[src/rtl/macc_job_sched.sv]
// Round-robin job scheduler sharing one pipelined MAC among NREQ requesters.
// Define MACC_SCHED_TIMEOUT_EN to abort jobs whose operand stream stalls for TMO cycles.
module macc_job_sched #(
  parameter int unsigned NREQ    = 2,
  parameter int unsigned SIZEIN  = 16,
  parameter int unsigned SIZEOUT = 40,
  parameter int unsigned LENW    = 8,
  parameter int unsigned TMO     = 64,
  localparam int unsigned IDW    = (NREQ > 1) ? $clog2(NREQ) : 1
) (
  input  logic                     clk,
  input  logic                     rst_n,
  input  logic [NREQ-1:0]          req_valid,
  input  logic [NREQ*LENW-1:0]     req_len,
  output logic [NREQ-1:0]          req_ready,
  input  logic [NREQ-1:0]          op_valid,
  input  logic [NREQ*SIZEIN-1:0]   op_a,
  input  logic [NREQ*SIZEIN-1:0]   op_b,
  output logic [NREQ-1:0]          op_ready,
  output logic                     mac_ce,
  output logic                     mac_sload,
  output logic [SIZEIN-1:0]        mac_a,
  output logic [SIZEIN-1:0]        mac_b,
  input  logic [SIZEOUT-1:0]       mac_acc,
  output logic                     res_valid,
  output logic [IDW-1:0]           res_id,
  output logic [SIZEOUT-1:0]       res_data,
  output logic                     res_err
);

  typedef enum logic [2:0] {S_IDLE, S_STREAM, S_DRAIN, S_CAPTURE, S_RESULT} state_t;

  state_t             state, state_nx;
  logic [IDW-1:0]     gnt, gnt_nx;
  logic [IDW-1:0]     rr_ptr, rr_ptr_nx;
  logic [LENW-1:0]    cnt, cnt_nx;
  logic [1:0]         seen, seen_nx;
  logic               drn, drn_nx;
  logic               res_valid_nx;
  logic [IDW-1:0]     res_id_nx;
  logic [SIZEOUT-1:0] res_data_nx;
  logic               found;
  logic [IDW-1:0]     pick;
  logic [31:0]        rr_idx;
  logic               abort;

  // First valid requester at or after rr_ptr, wrapping.
  always_comb begin
    found  = 1'b0;
    pick   = '0;
    rr_idx = '0;
    for (int unsigned k = 0; k < NREQ; k++) begin
      rr_idx = (32'(rr_ptr) + 32'(k)) % 32'(NREQ);
      if (!found && req_valid[IDW'(rr_idx)]) begin
        found = 1'b1;
        pick  = IDW'(rr_idx);
      end
    end
  end

  always_ff @(posedge clk or negedge rst_n) begin
    if (!rst_n) begin
      state     <= S_IDLE;
      gnt       <= '0;
      rr_ptr    <= '0;
      cnt       <= '0;
      seen      <= '0;
      drn       <= 1'b0;
      res_valid <= 1'b0;
      res_id    <= '0;
      res_data  <= '0;
    end else begin
      state     <= state_nx;
      gnt       <= gnt_nx;
      rr_ptr    <= rr_ptr_nx;
      cnt       <= cnt_nx;
      seen      <= seen_nx;
      drn       <= drn_nx;
      res_valid <= res_valid_nx;
      res_id    <= res_id_nx;
      res_data  <= res_data_nx;
    end
  end

  always_comb begin
    state_nx     = state;
    gnt_nx       = gnt;
    rr_ptr_nx    = rr_ptr;
    cnt_nx       = cnt;
    seen_nx      = seen;
    drn_nx       = drn;
    res_valid_nx = 1'b0;
    res_id_nx    = res_id;
    res_data_nx  = res_data;
    req_ready    = '0;
    op_ready     = '0;
    mac_ce       = 1'b0;
    mac_sload    = 1'b0;
    mac_a        = '0;
    mac_b        = '0;

    unique case (state)
      S_IDLE: begin
        if (found) begin
          req_ready[pick] = 1'b1;
          gnt_nx    = pick;
          cnt_nx    = req_len[pick*LENW +: LENW];
          rr_ptr_nx = (pick == IDW'(NREQ - 1)) ? '0 : pick + 1'b1;
          seen_nx   = '0;
          drn_nx    = 1'b0;
          if (req_len[pick*LENW +: LENW] == '0) begin
            state_nx    = S_RESULT;
            res_id_nx   = pick;
            res_data_nx = '0;
          end else begin
            state_nx = S_STREAM;
          end
        end
      end
      S_STREAM: begin
        op_ready[gnt] = 1'b1;
        if (op_valid[gnt]) begin
          mac_ce = 1'b1;
          mac_a  = op_a[gnt*SIZEIN +: SIZEIN];
          mac_b  = op_b[gnt*SIZEIN +: SIZEIN];
          cnt_nx = cnt - 1'b1;
          if (cnt == LENW'(1)) state_nx = S_DRAIN;
        end else if (abort) begin
          state_nx    = S_RESULT;
          res_id_nx   = gnt;
          res_data_nx = '0;
        end
      end
      S_DRAIN: begin
        mac_ce = 1'b1;
        drn_nx = 1'b1;
        if (drn) state_nx = S_CAPTURE;
      end
      S_CAPTURE: begin
        res_data_nx = mac_acc;
        res_id_nx   = gnt;
        state_nx    = S_RESULT;
      end
      S_RESULT: state_nx = S_IDLE;
      default:  state_nx = S_IDLE;
    endcase

    // sload on the second ce beat clears stale feedback as the first product reaches the adder.
    if (mac_ce) begin
      mac_sload = (seen == 2'd1);
      seen_nx   = (seen == 2'd2) ? seen : seen + 2'd1;
    end

    res_valid_nx = (state_nx == S_RESULT);
  end

`ifdef MACC_SCHED_TIMEOUT_EN
  localparam int unsigned STW = $clog2(TMO + 1);
  logic [STW-1:0] stall;

  // Consecutive gap cycles in STREAM; any beat or leaving STREAM restarts the count.
  always_ff @(posedge clk or negedge rst_n) begin
    if (!rst_n)                               stall <= '0;
    else if (state != S_STREAM || op_valid[gnt]) stall <= '0;
    else                                      stall <= stall + 1'b1;
  end

  assign abort = (state == S_STREAM) && !op_valid[gnt] && (stall == STW'(TMO - 1));

  always_ff @(posedge clk or negedge rst_n) begin
    if (!rst_n)                    res_err <= 1'b0;
    else if (state_nx == S_RESULT) res_err <= abort;
  end
`else
  logic unused_tmo;
  assign abort      = 1'b0;
  assign res_err    = 1'b0;
  assign unused_tmo = ^32'(TMO);
`endif

endmodule

[config.mk]
export PLATFORM = asap7
export DESIGN_NAME = macc_job_sched
export DESIGN_NICKNAME = d
export VERILOG_FILES = /design/src/rtl/macc_job_sched.sv
export SDC_FILE = /design/constraint.sdc
export NUM_CORES = 1
export LEC_CHECK = 0
export BUFFER_PORTS_ARGS = -buffer_cell BUFx2_ASAP7_75t_R
export CAP_MARGIN = 10
export CORE_ASPECT_RATIO = 0.5
export CORE_MARGIN = 1.5
export CORE_UTILIZATION = 51
export CORNER = BC
export CTS_CLUSTER_DIAMETER = 10
export CTS_CLUSTER_SIZE = 25
export DETAILED_ROUTE_END_ITERATION = 10
export GPL_TIMING_DRIVEN = 0
export PLACE_DENSITY = 0.87
export SLEW_MARGIN = 30
export SYNTH_ARGS = -nofsm -noshare
export SYNTH_HDL_FRONTEND = slang
export SYNTH_SLANG_ARGS = --single-unit
[constraint.sdc]
# times in ps, capacitances in fF
create_clock -name clk -period 560 [get_ports clk]
set_input_delay 84 -clock clk [delete_from_list [all_inputs] [get_ports clk]]
set_output_delay 84 -clock clk [all_outputs]
set_load 1 [all_outputs]
==> results of run 1 <==
[sequential cells by signal, indices dropped and copies added (netlist names)]
signal,count
drn,1
rr_ptr,1
res_valid,1
res_data,40
state,2
res_id,1
cnt,8
seen,2
gnt,1
[final cells by class]
| class | instances | area, µm² | share of cell area [%] |
|---|---|---|---|
| clock buffers | 13 | 1.633 | 2.269 |
| clock inverters | 3 | 0.2479 | 0.3443 |
| inverters | 55 | 2.420 | 3.362 |
| flip-flops and latches | 57 | 21.61 | 30.02 |
| plain buffers | 29 | 3.047 | 4.233 |
| multi-input cells | 232 | 24.09 | 33.46 |
| well taps | 50 | 1.458 | 2.026 |
| repair buffers | 205 | 14.94 | 20.76 |
| tie cells | 58 | 2.537 | 3.524 |
[worst max path at each step]
stage / cells after the start / startpoint / to / slack [ps]
6_report: 6 / state[0]$_DFF_PN0_ / mac_a[9] / 237
5_1_grt: 6 / state[0]$_DFF_PN0_ / mac_b[6] / 230
4_1_cts: 6 / state[0]$_DFF_PN0_ / mac_a[8] / 238
3_5_place_dp: 8 / op_valid[0] / mac_sload / 271
3_3_place_gp: 8 / op_valid[0] / mac_sload / 272
2_1_floorplan: 6 / op_valid[0] / mac_sload / 300
[through the flow]
step           total power (W)  hold slack, ps
3_5_place_dp         0.0006380           39.90
4_1_cts              0.0007721           40.13
6_report             0.0007697           40.56
5_1_grt              0.0007974           40.57
2_1_floorplan        0.0005116           37.07
3_3_place_gp         0.0006329           38.58
[critical path, cell delays in order, from the launching register on]
cell	delay, ps
DFFASRHQNx1	54
INVx1	14
AND3x1	31
BUFx2	28
BUFx2	28
AND3x1	21
BUFx2	14
[per-layer routing]
metal | up-vias | routed length [µm] | global-route usage (%)
M1 | 1779 | - | -
M2 | 2318 | 460 | 19.10
M3 | 426 | 590 | 17.46
M4 | 137 | 220 | 5.834
M5 | 0 | 148 | 6.258
M6 | 0 | 0 | 0
M7 | - | 0 | 0
[cell families after synthesis]
logic type,count (synthesis),synth area share [%]
other,2,0.1707
AO/OA/AOI/OAI,124,27.82
buffers and inverters,84,10.67
AND/OR/NAND/NOR,108,19.17
flip-flops,57,42.16
[cell usage in the layout (no fill, tap or decap), types with 2 or more instances in the layout]
| cell type | count |
|---|---|
| BUFx2 | 227 |
| DFFASRHQNx1 | 57 |
| TIEHIx1 | 57 |
| INVx1 | 54 |
| AO21x1 | 54 |
| AND3x1 | 46 |
| AND2x2 | 40 |
| AO22x2 | 39 |
| BUFx4 | 9 |
| AOI21x1 | 6 |
| OR4x1 | 5 |
| OA21x2 | 4 |
| AO32x1 | 4 |
| OAI21x1 | 4 |
| BUFx12f | 4 |
| OR3x1 | 4 |
| NAND2x1 | 3 |
| AO21x2 | 3 |
| BUFx3 | 2 |
| AND4x1 | 2 |
| BUFx6f | 2 |
| OA211x2 | 2 |
| NOR2x1 | 2 |
| AOI22x1 | 2 |
| OA22x2 | 2 |
| INVx4 | 2 |
| BUFx12 | 2 |
[Yosys cell counts (all sizes together)]
| cell type | instances |
|---|---|
| NAND3 | 1 |
| AND2 | 41 |
| AOI211 | 1 |
| AND4 | 2 |
| OA22 | 2 |
| OR3 | 5 |
| NOR2 | 2 |
| INV | 55 |
| AND3 | 47 |
| NAND2 | 4 |
| AOI21 | 6 |
| OAI22 | 1 |
| AO22 | 40 |
| TIEHI | 1 |
| DFFASRHQN | 57 |
| AO32 | 4 |
| AOI22 | 2 |
| TIELO | 1 |
| AO211 | 1 |
| AND5 | 1 |
| AO21 | 57 |
| OAI21 | 4 |
| OR4 | 5 |
| OA211 | 2 |
| BUF | 29 |
| OA21 | 4 |
[power groups by stage]
stage | clock (W) | combinational [W] | sequential [W]
2_1_floorplan | 0 | 0.000313 | 0.000198
3_3_place_gp | 0 | 0.000431 | 0.000201
3_5_place_dp | 0 | 0.000436 | 0.000202
4_1_cts | 0.000135 | 0.000437 | 0.000199
5_1_grt | 0.000141 | 0.000455 | 0.000201
6_report | 0.000135 | 0.000436 | 0.000199
==> key figures, run 1 <==
CTS
  – CTS Sinks: between 50 and 60
  – Post-CTS sizing: 0
  – Clk root buf: BUFx4
  – Clock Latency Late Sink: between 40 and 50 ps
  – Worst-case clock buffer depth: 2
  – TritonCTS clock tree: built
  – Clk slew on worst S/H paths: about 15 ps
  – H-tree depth: 3
  – Post-CTS Setup Bufs: 0
  – Cts bufs inserted: 9
  – Cts hold-fix bufs: 0

Pwr
  – Comb power frac: 56.6%
  – Psw: 0.0002870 W
  – Part of the power in registers: 25.9%
  – Int Pwr: 0.0004827 W
  – Clk network pwr share: ~18%
  – Cell Pwr Density: 10690 nW/µm²
  – Max IR drop VDD: roughly 3.1 mV
  – Leakage: 41.70 nW
  – Sw frac: between 30% and 40%

Yosys
  – Synthesized area: around 50 µm²
  – Cell taking the most area after synthesis: DFFASRHQNx1
  – Distinct cell type count after synthesis: 36
  – Synthesis Warnings: 1
  – Cell count after synthesis: roughly 380
  – Yosys top cell area share: a little over two fifths
  – Area contributors post-synth: DFFASRHQNx1, AO22x2, AO21x1
  – Register area share after synthesis: between 40% and 50%
  – Yosys reg bits: 57
  – Mean Syn Cell Area: 0.1367 µm²

Timing
  – Max Freq: about 3100 MHz
  – Minimum clock period: between 300 and 400 ps
  – Worst-Margin Slew: 197.3 ps
  – Skew final: 2.715 ps
  – Max Slew Vio Count: 0
  – Slew headroom: 38.34%
  – Final-report setup violation count: 0
  – Period utilization: ~58%
  – RSZ-0062 raised after global routing: false
  – Final setup TNS: 0 ps
  – Final Hold Violating Endpoints: 0
  – Fin worst setup slack: roughly 240 ps

Floorplan
  – Die ar.: approximately 170 µm²
  – Cell Rows: 25
  – Core ar.: ~95 µm²
  – Die width: roughly 17 µm
  – Starting Density: between 50% and 60%
  – Top Ports: 207
  – Die Ht: between 10 and 15 µm

Worst setup path
  – End of the worst register-to-register path: cnt[1]$_DFFE_PN0P_
  – R2r worst-path depth: 7
  – Crit. End Element: output port
  – Req. time, crit path: about 480 ps
  – Startpoint types: flop
  – R2r setup slk: 352 ps
  – WS Path Type: flop to output port
  – CP max FO: 10
  – Critical Path AT: roughly 240 ps
  – R2R Path Start: gnt$_DFFE_PN0P_

Global routing
  – GRT overflow: 0
  – GRT Overall Usage: roughly a tenth
  – Largest net degree at the start of global routing: between 50 and 60
  – Vias in the first global route: between 4000 and 5000
  – First-pass GRT wire length: 2.187 mm

Layout
  – Nets: roughly 770
  – Share of post-route cells with drive strength above 1: between 50% and 60%
  – FILL cells: approximately 520
  – Non-Filler Instances: approximately 700
  – Synth-to-layout area growth: 40.45%
  – Inserted Diodes: 0
  – Fin util: between 70% and 80%
  – Design area: 71.98 µm²

Place
  – Placed Cells incl. Taps: 686
  – IO Port Bufs: between 200 and 250
  – Post-DP HPWL: ~1.2 mm
  – DP Area: approximately 70 µm²
  – Final Wtd Congestion: 0.5571
  – DP Worst Slack: around 270 ps

Drt
  – Final ANT Viol Nets: 0
  – WL/cell: approximately 2.0 µm
  – Final WL: 1.420 mm
  – Vias after detailed routing: about 4700
  – Initial DRC count: 100
  – Drt first pass iters: 2
  – DRC viols: 0
  – Avg Vias per Cell: 6.638

Flow run
  – Maximum Capacitance Violations: 0

Worst hold path
  – Hold Crit Class: flop to flop
  – Worst Hold End: cnt[6]$_DFFE_PN0P_
  – Hold Path Cell Cnt: 1
  – Min-delay src: cnt[6]$_DFFE_PN0P_

Outcome
  – Status: finished clean
No activity file was read; power rests on OpenSTA's default activity.
==> inputs of run 2 (changes only) <==
Settings changed: CORE_UTILIZATION 51 to 43, PLACE_DENSITY 0.87 to 0.79.
Clock period 560 ps to 280 ps, I/O delays scaled along.
==> run 2 against run 1 <==
Compared with the run above:
- critical path depth did not move
- core utilization decreased by 13 points
- hold slack got worse by 32 ps
- worst setup slack worse by 230 ps
- global-route usage fell by 1.1 points
- sequential power up 100%
- first-iteration DRC count rose by 17%
- non-clock buffer count is 2 higher
- clock-buffer cell count is the same
- flip-flop and latch count is the same
- power grew 100%
- sequential share of layout area is 0.15 points lower
- highest routed layer unchanged
==> key figures, run 2 (synthesis gave the netlist of run 1 again) <==
Timing
  – Slew headroom: a little over a third
  – RSZ-0062 raised after global routing: false
  – Final-report setup violation count: 0
  – Skew final: slightly above 3 ps
  – Final Hold Violating Endpoints: 0
  – Max Freq: 3685 MHz
  – Fin worst setup slack: between 8 and 9 ps
  – Worst-Margin Slew: about 210 ps
  – Worst hold slack: between 8 and 9 ps
  – Max Slew Vio Count: 0
  – Final setup TNS: 0 ps
  – Minimum clock period: around 270 ps
  – Period utilization: around 97%

Layout
  – Inserted Diodes: 0
  – Nets: about 780
  – Non-Filler Instances: 710
  – Sequential Area: about 22 µm²
  – Most frequent cells in the layout: BUFx2, DFFASRHQNx1, TIEHIx1
  – Most flops, register: res_data
  – Top flop regs: res_data x40, cnt x8
  – Fin util: 62.18%
  – Footprint of the multi-input gates: between 20 and 25 µm²
  – Leading cell type in the layout, fill and taps excluded: BUFx2
  – Share of post-route cells with drive strength above 1: between 50% and 60%
  – Synth-to-layout area growth: 41.17%
  – Max FFs per register: 40
  – FILL cells: 650

CTS
  – Clk slew on worst S/H paths: around 15 ps
  – Clock Latency Late Sink: about 46 ps
  – H-tree depth: 3
  – CTS Sinks: 57
  – TritonCTS clock tree: built
  – Clk root buf: BUFx4
  – Cts bufs inserted: 9
  – Worst-case clock buffer depth: 2

Drt
  – Final WL: about 1.4 mm
  – Initial DRC count: roughly 120
  – WL/cell: 2.013 µm
  – M4 WL: 223 µm
  – WL M3: 596 µm
  – Vias after detailed routing: approximately 4600
  – DRC viols: 0
  – Drt first pass iters: 4
  – DRT M2 WL: between 400 and 500 µm
  – Avg Vias per Cell: roughly 6.5
  – Final ANT Viol Nets: 0

Place
  – Post-DP HPWL: approximately 1.2 mm
  – Final Wtd Congestion: roughly 0.57
  – IO Port Bufs: around 210
  – Placed Cells incl. Taps: around 690
  – DP Worst Slack: roughly 51 ps

Pwr
  – Part of the power in registers: between 20% and 30%
  – Int Pwr: between 0.0009 and 0.001 W
  – Leakage: 41.91 nW
  – Psw: between 0.0005 and 0.0006 W
  – Clk network pwr share: between 10% and 20%
  – Cell Pwr Density: ~21000 nW/µm²
  – Max IR drop VDD: ~4.7 mV
  – Comb power frac: a little under three fifths
  – Sw frac: between 30% and 40%

Flow run
  – Maximum Capacitance Violations: 0

Global routing
  – Vias in the first global route: 4491
  – GRT Overall Usage: 8.659%
  – GRT overflow: 0
  – First-pass GRT wire length: 2.189 mm
  – Largest net degree at the start of global routing: slightly below 60

Worst setup path
  – R2R Path Start: rr_ptr$_DFFE_PN0P_
  – Startpoint types: flop
  – CP max-delay cell: DFFASRHQNx1
  – R2r worst-path depth: 6
  – Buf+Inv Stages, Crit Path: 4
  – R2r setup slk: about 76 ps
  – Cell Chain, Critical Path: INVx1, AND3x1, BUFx3, BUFx2, AND3x1, BUFx2
  – Critical Path AT: about 230 ps
  – Crit. End Element: output port
  – CP max FO: 10
  – End of the worst register-to-register path: res_data[24]$_DFFE_PN0P_
  – Largest stage delay on the critical path: just over 50 ps
  – Delay-heaviest family, CP: buffers and inverters
  – Req. time, crit path: about 240 ps
  – WS Path Type: flop to output port

Floorplan
  – Die ar.: 197.7 µm²
  – Die width: around 18 µm
  – Top Ports: 207
  – Die Ht: between 10 and 15 µm
  – Starting Density: 44.05%
  – Cell Rows: 28
  – Core ar.: ~120 µm²

Worst hold path
  – Hold Path Cell Cnt: 2
  – Worst Hold End: res_data[1]$_DFFE_PN0P_
  – Min-delay src: mac_acc[1]
  – Hold Crit Class: input port to flop

Outcome
  – Status: finished clean
[run 2: worst max-delay path by stage]
stage | cells after the start | slack, ps | start | endpoint
detailed placement | 6 | 51 | state[0]$_DFF_PN0_ | mac_a[9]
CTS | 6 | 0.4 | state[0]$_DFF_PN0_ | mac_a[14]
global route | 6 | 1 | state[0]$_DFF_PN0_ | mac_a[12]
finish | 6 | 9 | state[0]$_DFF_PN0_ | mac_a[12]
global placement | 6 | 53 | state[0]$_DFF_PN0_ | mac_a[12]
floorplan | 5 | 79 | state[0]$_DFF_PN0_ | mac_a[0]
[run 2: per-layer routing]
| layer | up-vias | part of all wire [%] | GRT usage [%] |
|---|---|---|---|
| M1 | 1783 | - | - |
| M2 | 2301 | 32 | 16.66 |
| M3 | 386 | 42 | 15.42 |
| M4 | 140 | 16 | 5.554 |
| M5 | 0 | 10 | 5.456 |
| M6 | 0 | 0 | 0 |
| M7 | - | 0 | 0 |
[run 2: per-stage QoR]
stage,area (µm²),power (W)
6_report,72.35,0.001545
4_1_cts,72.16,0.001547
3_5_place_dp,70.28,0.001276
2_1_floorplan,53.70,0.001023
5_1_grt,72.35,0.001607
3_3_place_gp,70.28,0.001268
[run 2: power groups by stage]
stage / logic [W] / clock network [W] / registers [W]
2_1_floorplan: 0.000626 / 0 / 0.000397
3_3_place_gp: 0.000865 / 0 / 0.000404
3_5_place_dp: 0.000871 / 0 / 0.000405
4_1_cts: 0.000873 / 0.000275 / 0.000399
5_1_grt: 0.000920 / 0.000285 / 0.000402
6_report: 0.000877 / 0.000270 / 0.000398
[run 2: cell type report]
type | instances | area share [%]
buffer | 29 | 4.232
clock buffer | 13 | 2.257
clock inverter | 3 | 0.3426
inverter | 55 | 3.345
multi-input combinational | 232 | 33.29
sequential | 57 | 29.87
tap | 56 | 2.257
tie | 58 | 3.507
timing repair buffer | 207 | 20.90
[run 2: timing repair]
action | in CTS | in global routing
resized for setup | 0 | 1
setup endpoints to repair | 0 | 30
hold buffers | 0 | 0
setup buffers | 0 | 2
==> inputs of run 3 (changes only) <==
Settings changed: RECOVER_POWER set to 50.
==> run 3 against run 2 <==
Compared with the run above:
- register-to-register slack about the same
- critical path depth did not move
- critical endpoint unchanged
- design area is essentially flat
- highest routed layer unchanged
==> key figures, run 3 (synthesis gave the netlist of run 1 again) <==
Outcome
  – Status: finished clean

CTS
  – Cts bufs inserted: 9
  – Worst-case clock buffer depth: 2
  – Clk slew on worst S/H paths: roughly 15 ps
  – Clk root buf: BUFx4
  – H-tree depth: 3
  – Clock Latency Late Sink: 46 ps
  – TritonCTS clock tree: built
  – CTS Sinks: between 50 and 60

Floorplan
  – Die Ht: about 11 µm
  – Core ar.: 116.3 µm²
  – Top Ports: just over 200
  – Starting Density: approximately 44%
  – Die width: roughly 18 µm
  – Die ar.: 197.7 µm²
  – Cell Rows: 28

Worst setup path
  – Cell Chain, Critical Path: INVx1, AND3x1, BUFx3, BUFx2, AND3x1, BUFx2
  – Buf+Inv Stages, Crit Path: 4
  – CP max FO: 10
  – WS Path Type: flop to output port
  – CP max-delay cell: DFFASRHQNx1
  – Crit. End Element: output port
  – Delay-heaviest family, CP: buffers and inverters
  – Critical Path AT: approximately 230 ps
  – Startpoint types: flop
  – Largest stage delay on the critical path: approximately 50 ps
  – Req. time, crit path: 238 ps

Pwr
  – Max IR drop VDD: approximately 4.7 mV
  – Leakage: 41.88 nW
  – Cell Pwr Density: 21360 nW/µm²

Layout
  – Fin util: between 60% and 70%
  – Max FFs per register: 40
  – Synth-to-layout area growth: 41.14%
  – Leading cell type in the layout, fill and taps excluded: BUFx2
  – Inserted Diodes: 0
  – Top flop regs: res_data x40, cnt x8
  – Nets: roughly 780
  – Share of post-route cells with drive strength above 1: between 50% and 60%
  – Most flops, register: res_data
  – Most frequent cells in the layout: BUFx2, DFFASRHQNx1, TIEHIx1

Drt
  – Final ANT Viol Nets: 0
  – Vias after detailed routing: between 4000 and 5000
  – Drt first pass iters: 4
  – Avg Vias per Cell: roughly 6.5
  – Final WL: 1.429 mm
  – Initial DRC count: between 100 and 150
  – DRC viols: 0
  – WL/cell: 2.013 µm

Global routing
  – GR Layer Usage M3: ~15%
  – Grt M2 use: 16.66%
  – M4 Use GR: 5.554%
  – GRT Overall Usage: around 8.7%
  – First-pass GRT wire length: about 2.2 mm
  – Vias in the first global route: 4491
  – GRT overflow: 0
  – Busiest layer in global routing: M2
  – Largest net degree at the start of global routing: 58

Timing
  – Final-report setup violation count: 0
  – Worst-Margin Slew: between 200 and 250 ps
  – Max Slew Vio Count: 0
  – Period utilization: 96.73%
  – Minimum clock period: around 270 ps
  – RSZ-0062 raised after global routing: false
  – Skew final: 3.100 ps
  – Slew headroom: a little over a third
  – Final Hold Violating Endpoints: 0
  – Final setup TNS: 0 ps
  – Max Freq: 3692 MHz

Place
  – Post-DP HPWL: approximately 1.2 mm
  – IO Port Bufs: between 200 and 250
  – Final Wtd Congestion: 0.5658

Worst hold path
  – Hold Crit Class: input port to flop

Flow run
  – Maximum Capacitance Violations: 0
==> run 3: cell count changes in the layout (fill, tap and decap cells not counted) <==
cell,change
BUFx2,+1
BUFx3,-1
==> run 3: per-layer routing <==
metal	share of wire, %	wire, µm	vias up
M2	32	461	2301
M5	10	147	0
M6	0	0	0
M4	16	223	140
M7	0	0	-
M1	-	-	1783
M3	42	596	386
==> run 3: what timing repair did <==
| item | CTS | global route |
|---|---|---|
| gates resized for setup | 0 | 1 |
| hold buffers | 0 | 0 |
| endpoints found under the setup margin | 0 | 30 |
| setup buffers | 0 | 2 |
==> run 3: final cells by class <==
| cell class | count | area (µm²) |
|---|---|---|
| fillers | 651 | 44.02 |
| flip-flops and latches | 57 | 21.61 |
| clock inverters | 3 | 0.2479 |
| plain buffers | 29 | 3.062 |
| tie cells | 58 | 2.537 |
| repair buffers | 207 | 15.10 |
| well taps | 56 | 1.633 |
| multi-input cells | 232 | 24.09 |
| clock buffers | 13 | 1.633 |
| inverters | 55 | 2.420 |
==> run 3: worst register-to-register path: cells and delay by family (launching register included) <==
family                 cells  stage delay [ps]
AO/OA/AOI/OAI              4               80
buffers and inverters      2               38
flip-flops                 1               49
AND/OR/NAND/NOR            1               26
==> run 3: through the flow <==
stage	setup WS (ps)	area, µm²	hold slack (ps)	cells	total power, W
5_1_grt	1.708	72.33	4.835	710	0.001606
3_5_place_dp	51.25	70.28	39.01	692	0.001276
2_1_floorplan	79.27	53.70	25.10	431	0.001023
4_1_cts	0.3801	72.16	6.221	708	0.001547
6_report	9.163	72.33	8.100	710	0.001545
3_3_place_gp	52.93	70.28	39.30	692	0.001268
==> run 3: worst paths after layout <==
kind | cells after the start | startpoint | slack [ps] | endpoint
max | 6 | state[0]$_DFF_PN0_ | 9 | mac_a[12]
min | 2 | mac_acc[1] | 8 | res_data[1]$_DFFE_PN0P_
max reg2reg | 7 | state[0]$_DFF_PN0_ | 75 | cnt[1]$_DFFE_PN0P_
min reg2reg | 1 | cnt[6]$_DFFE_PN0P_ | 40 | cnt[6]$_DFFE_PN0P_
max in group asynchronous | 1 | rst_n | 206 | res_data[7]$_DFFE_PN0P_
min in group asynchronous | 1 | rst_n | 22 | res_data[26]$_DFFE_PN0P_
==> run 3: report_power, final <==
group	internal (W)	switching [W]	leakage, nW	total [W]
logic	0.000481	0.000396	34.4	0.000877
clock network	0.000151	0.000119	1.52	0.000270
registers	0.000339	0.0000586	5.95	0.000398
total	0.000971	0.000574	41.9	0.00154
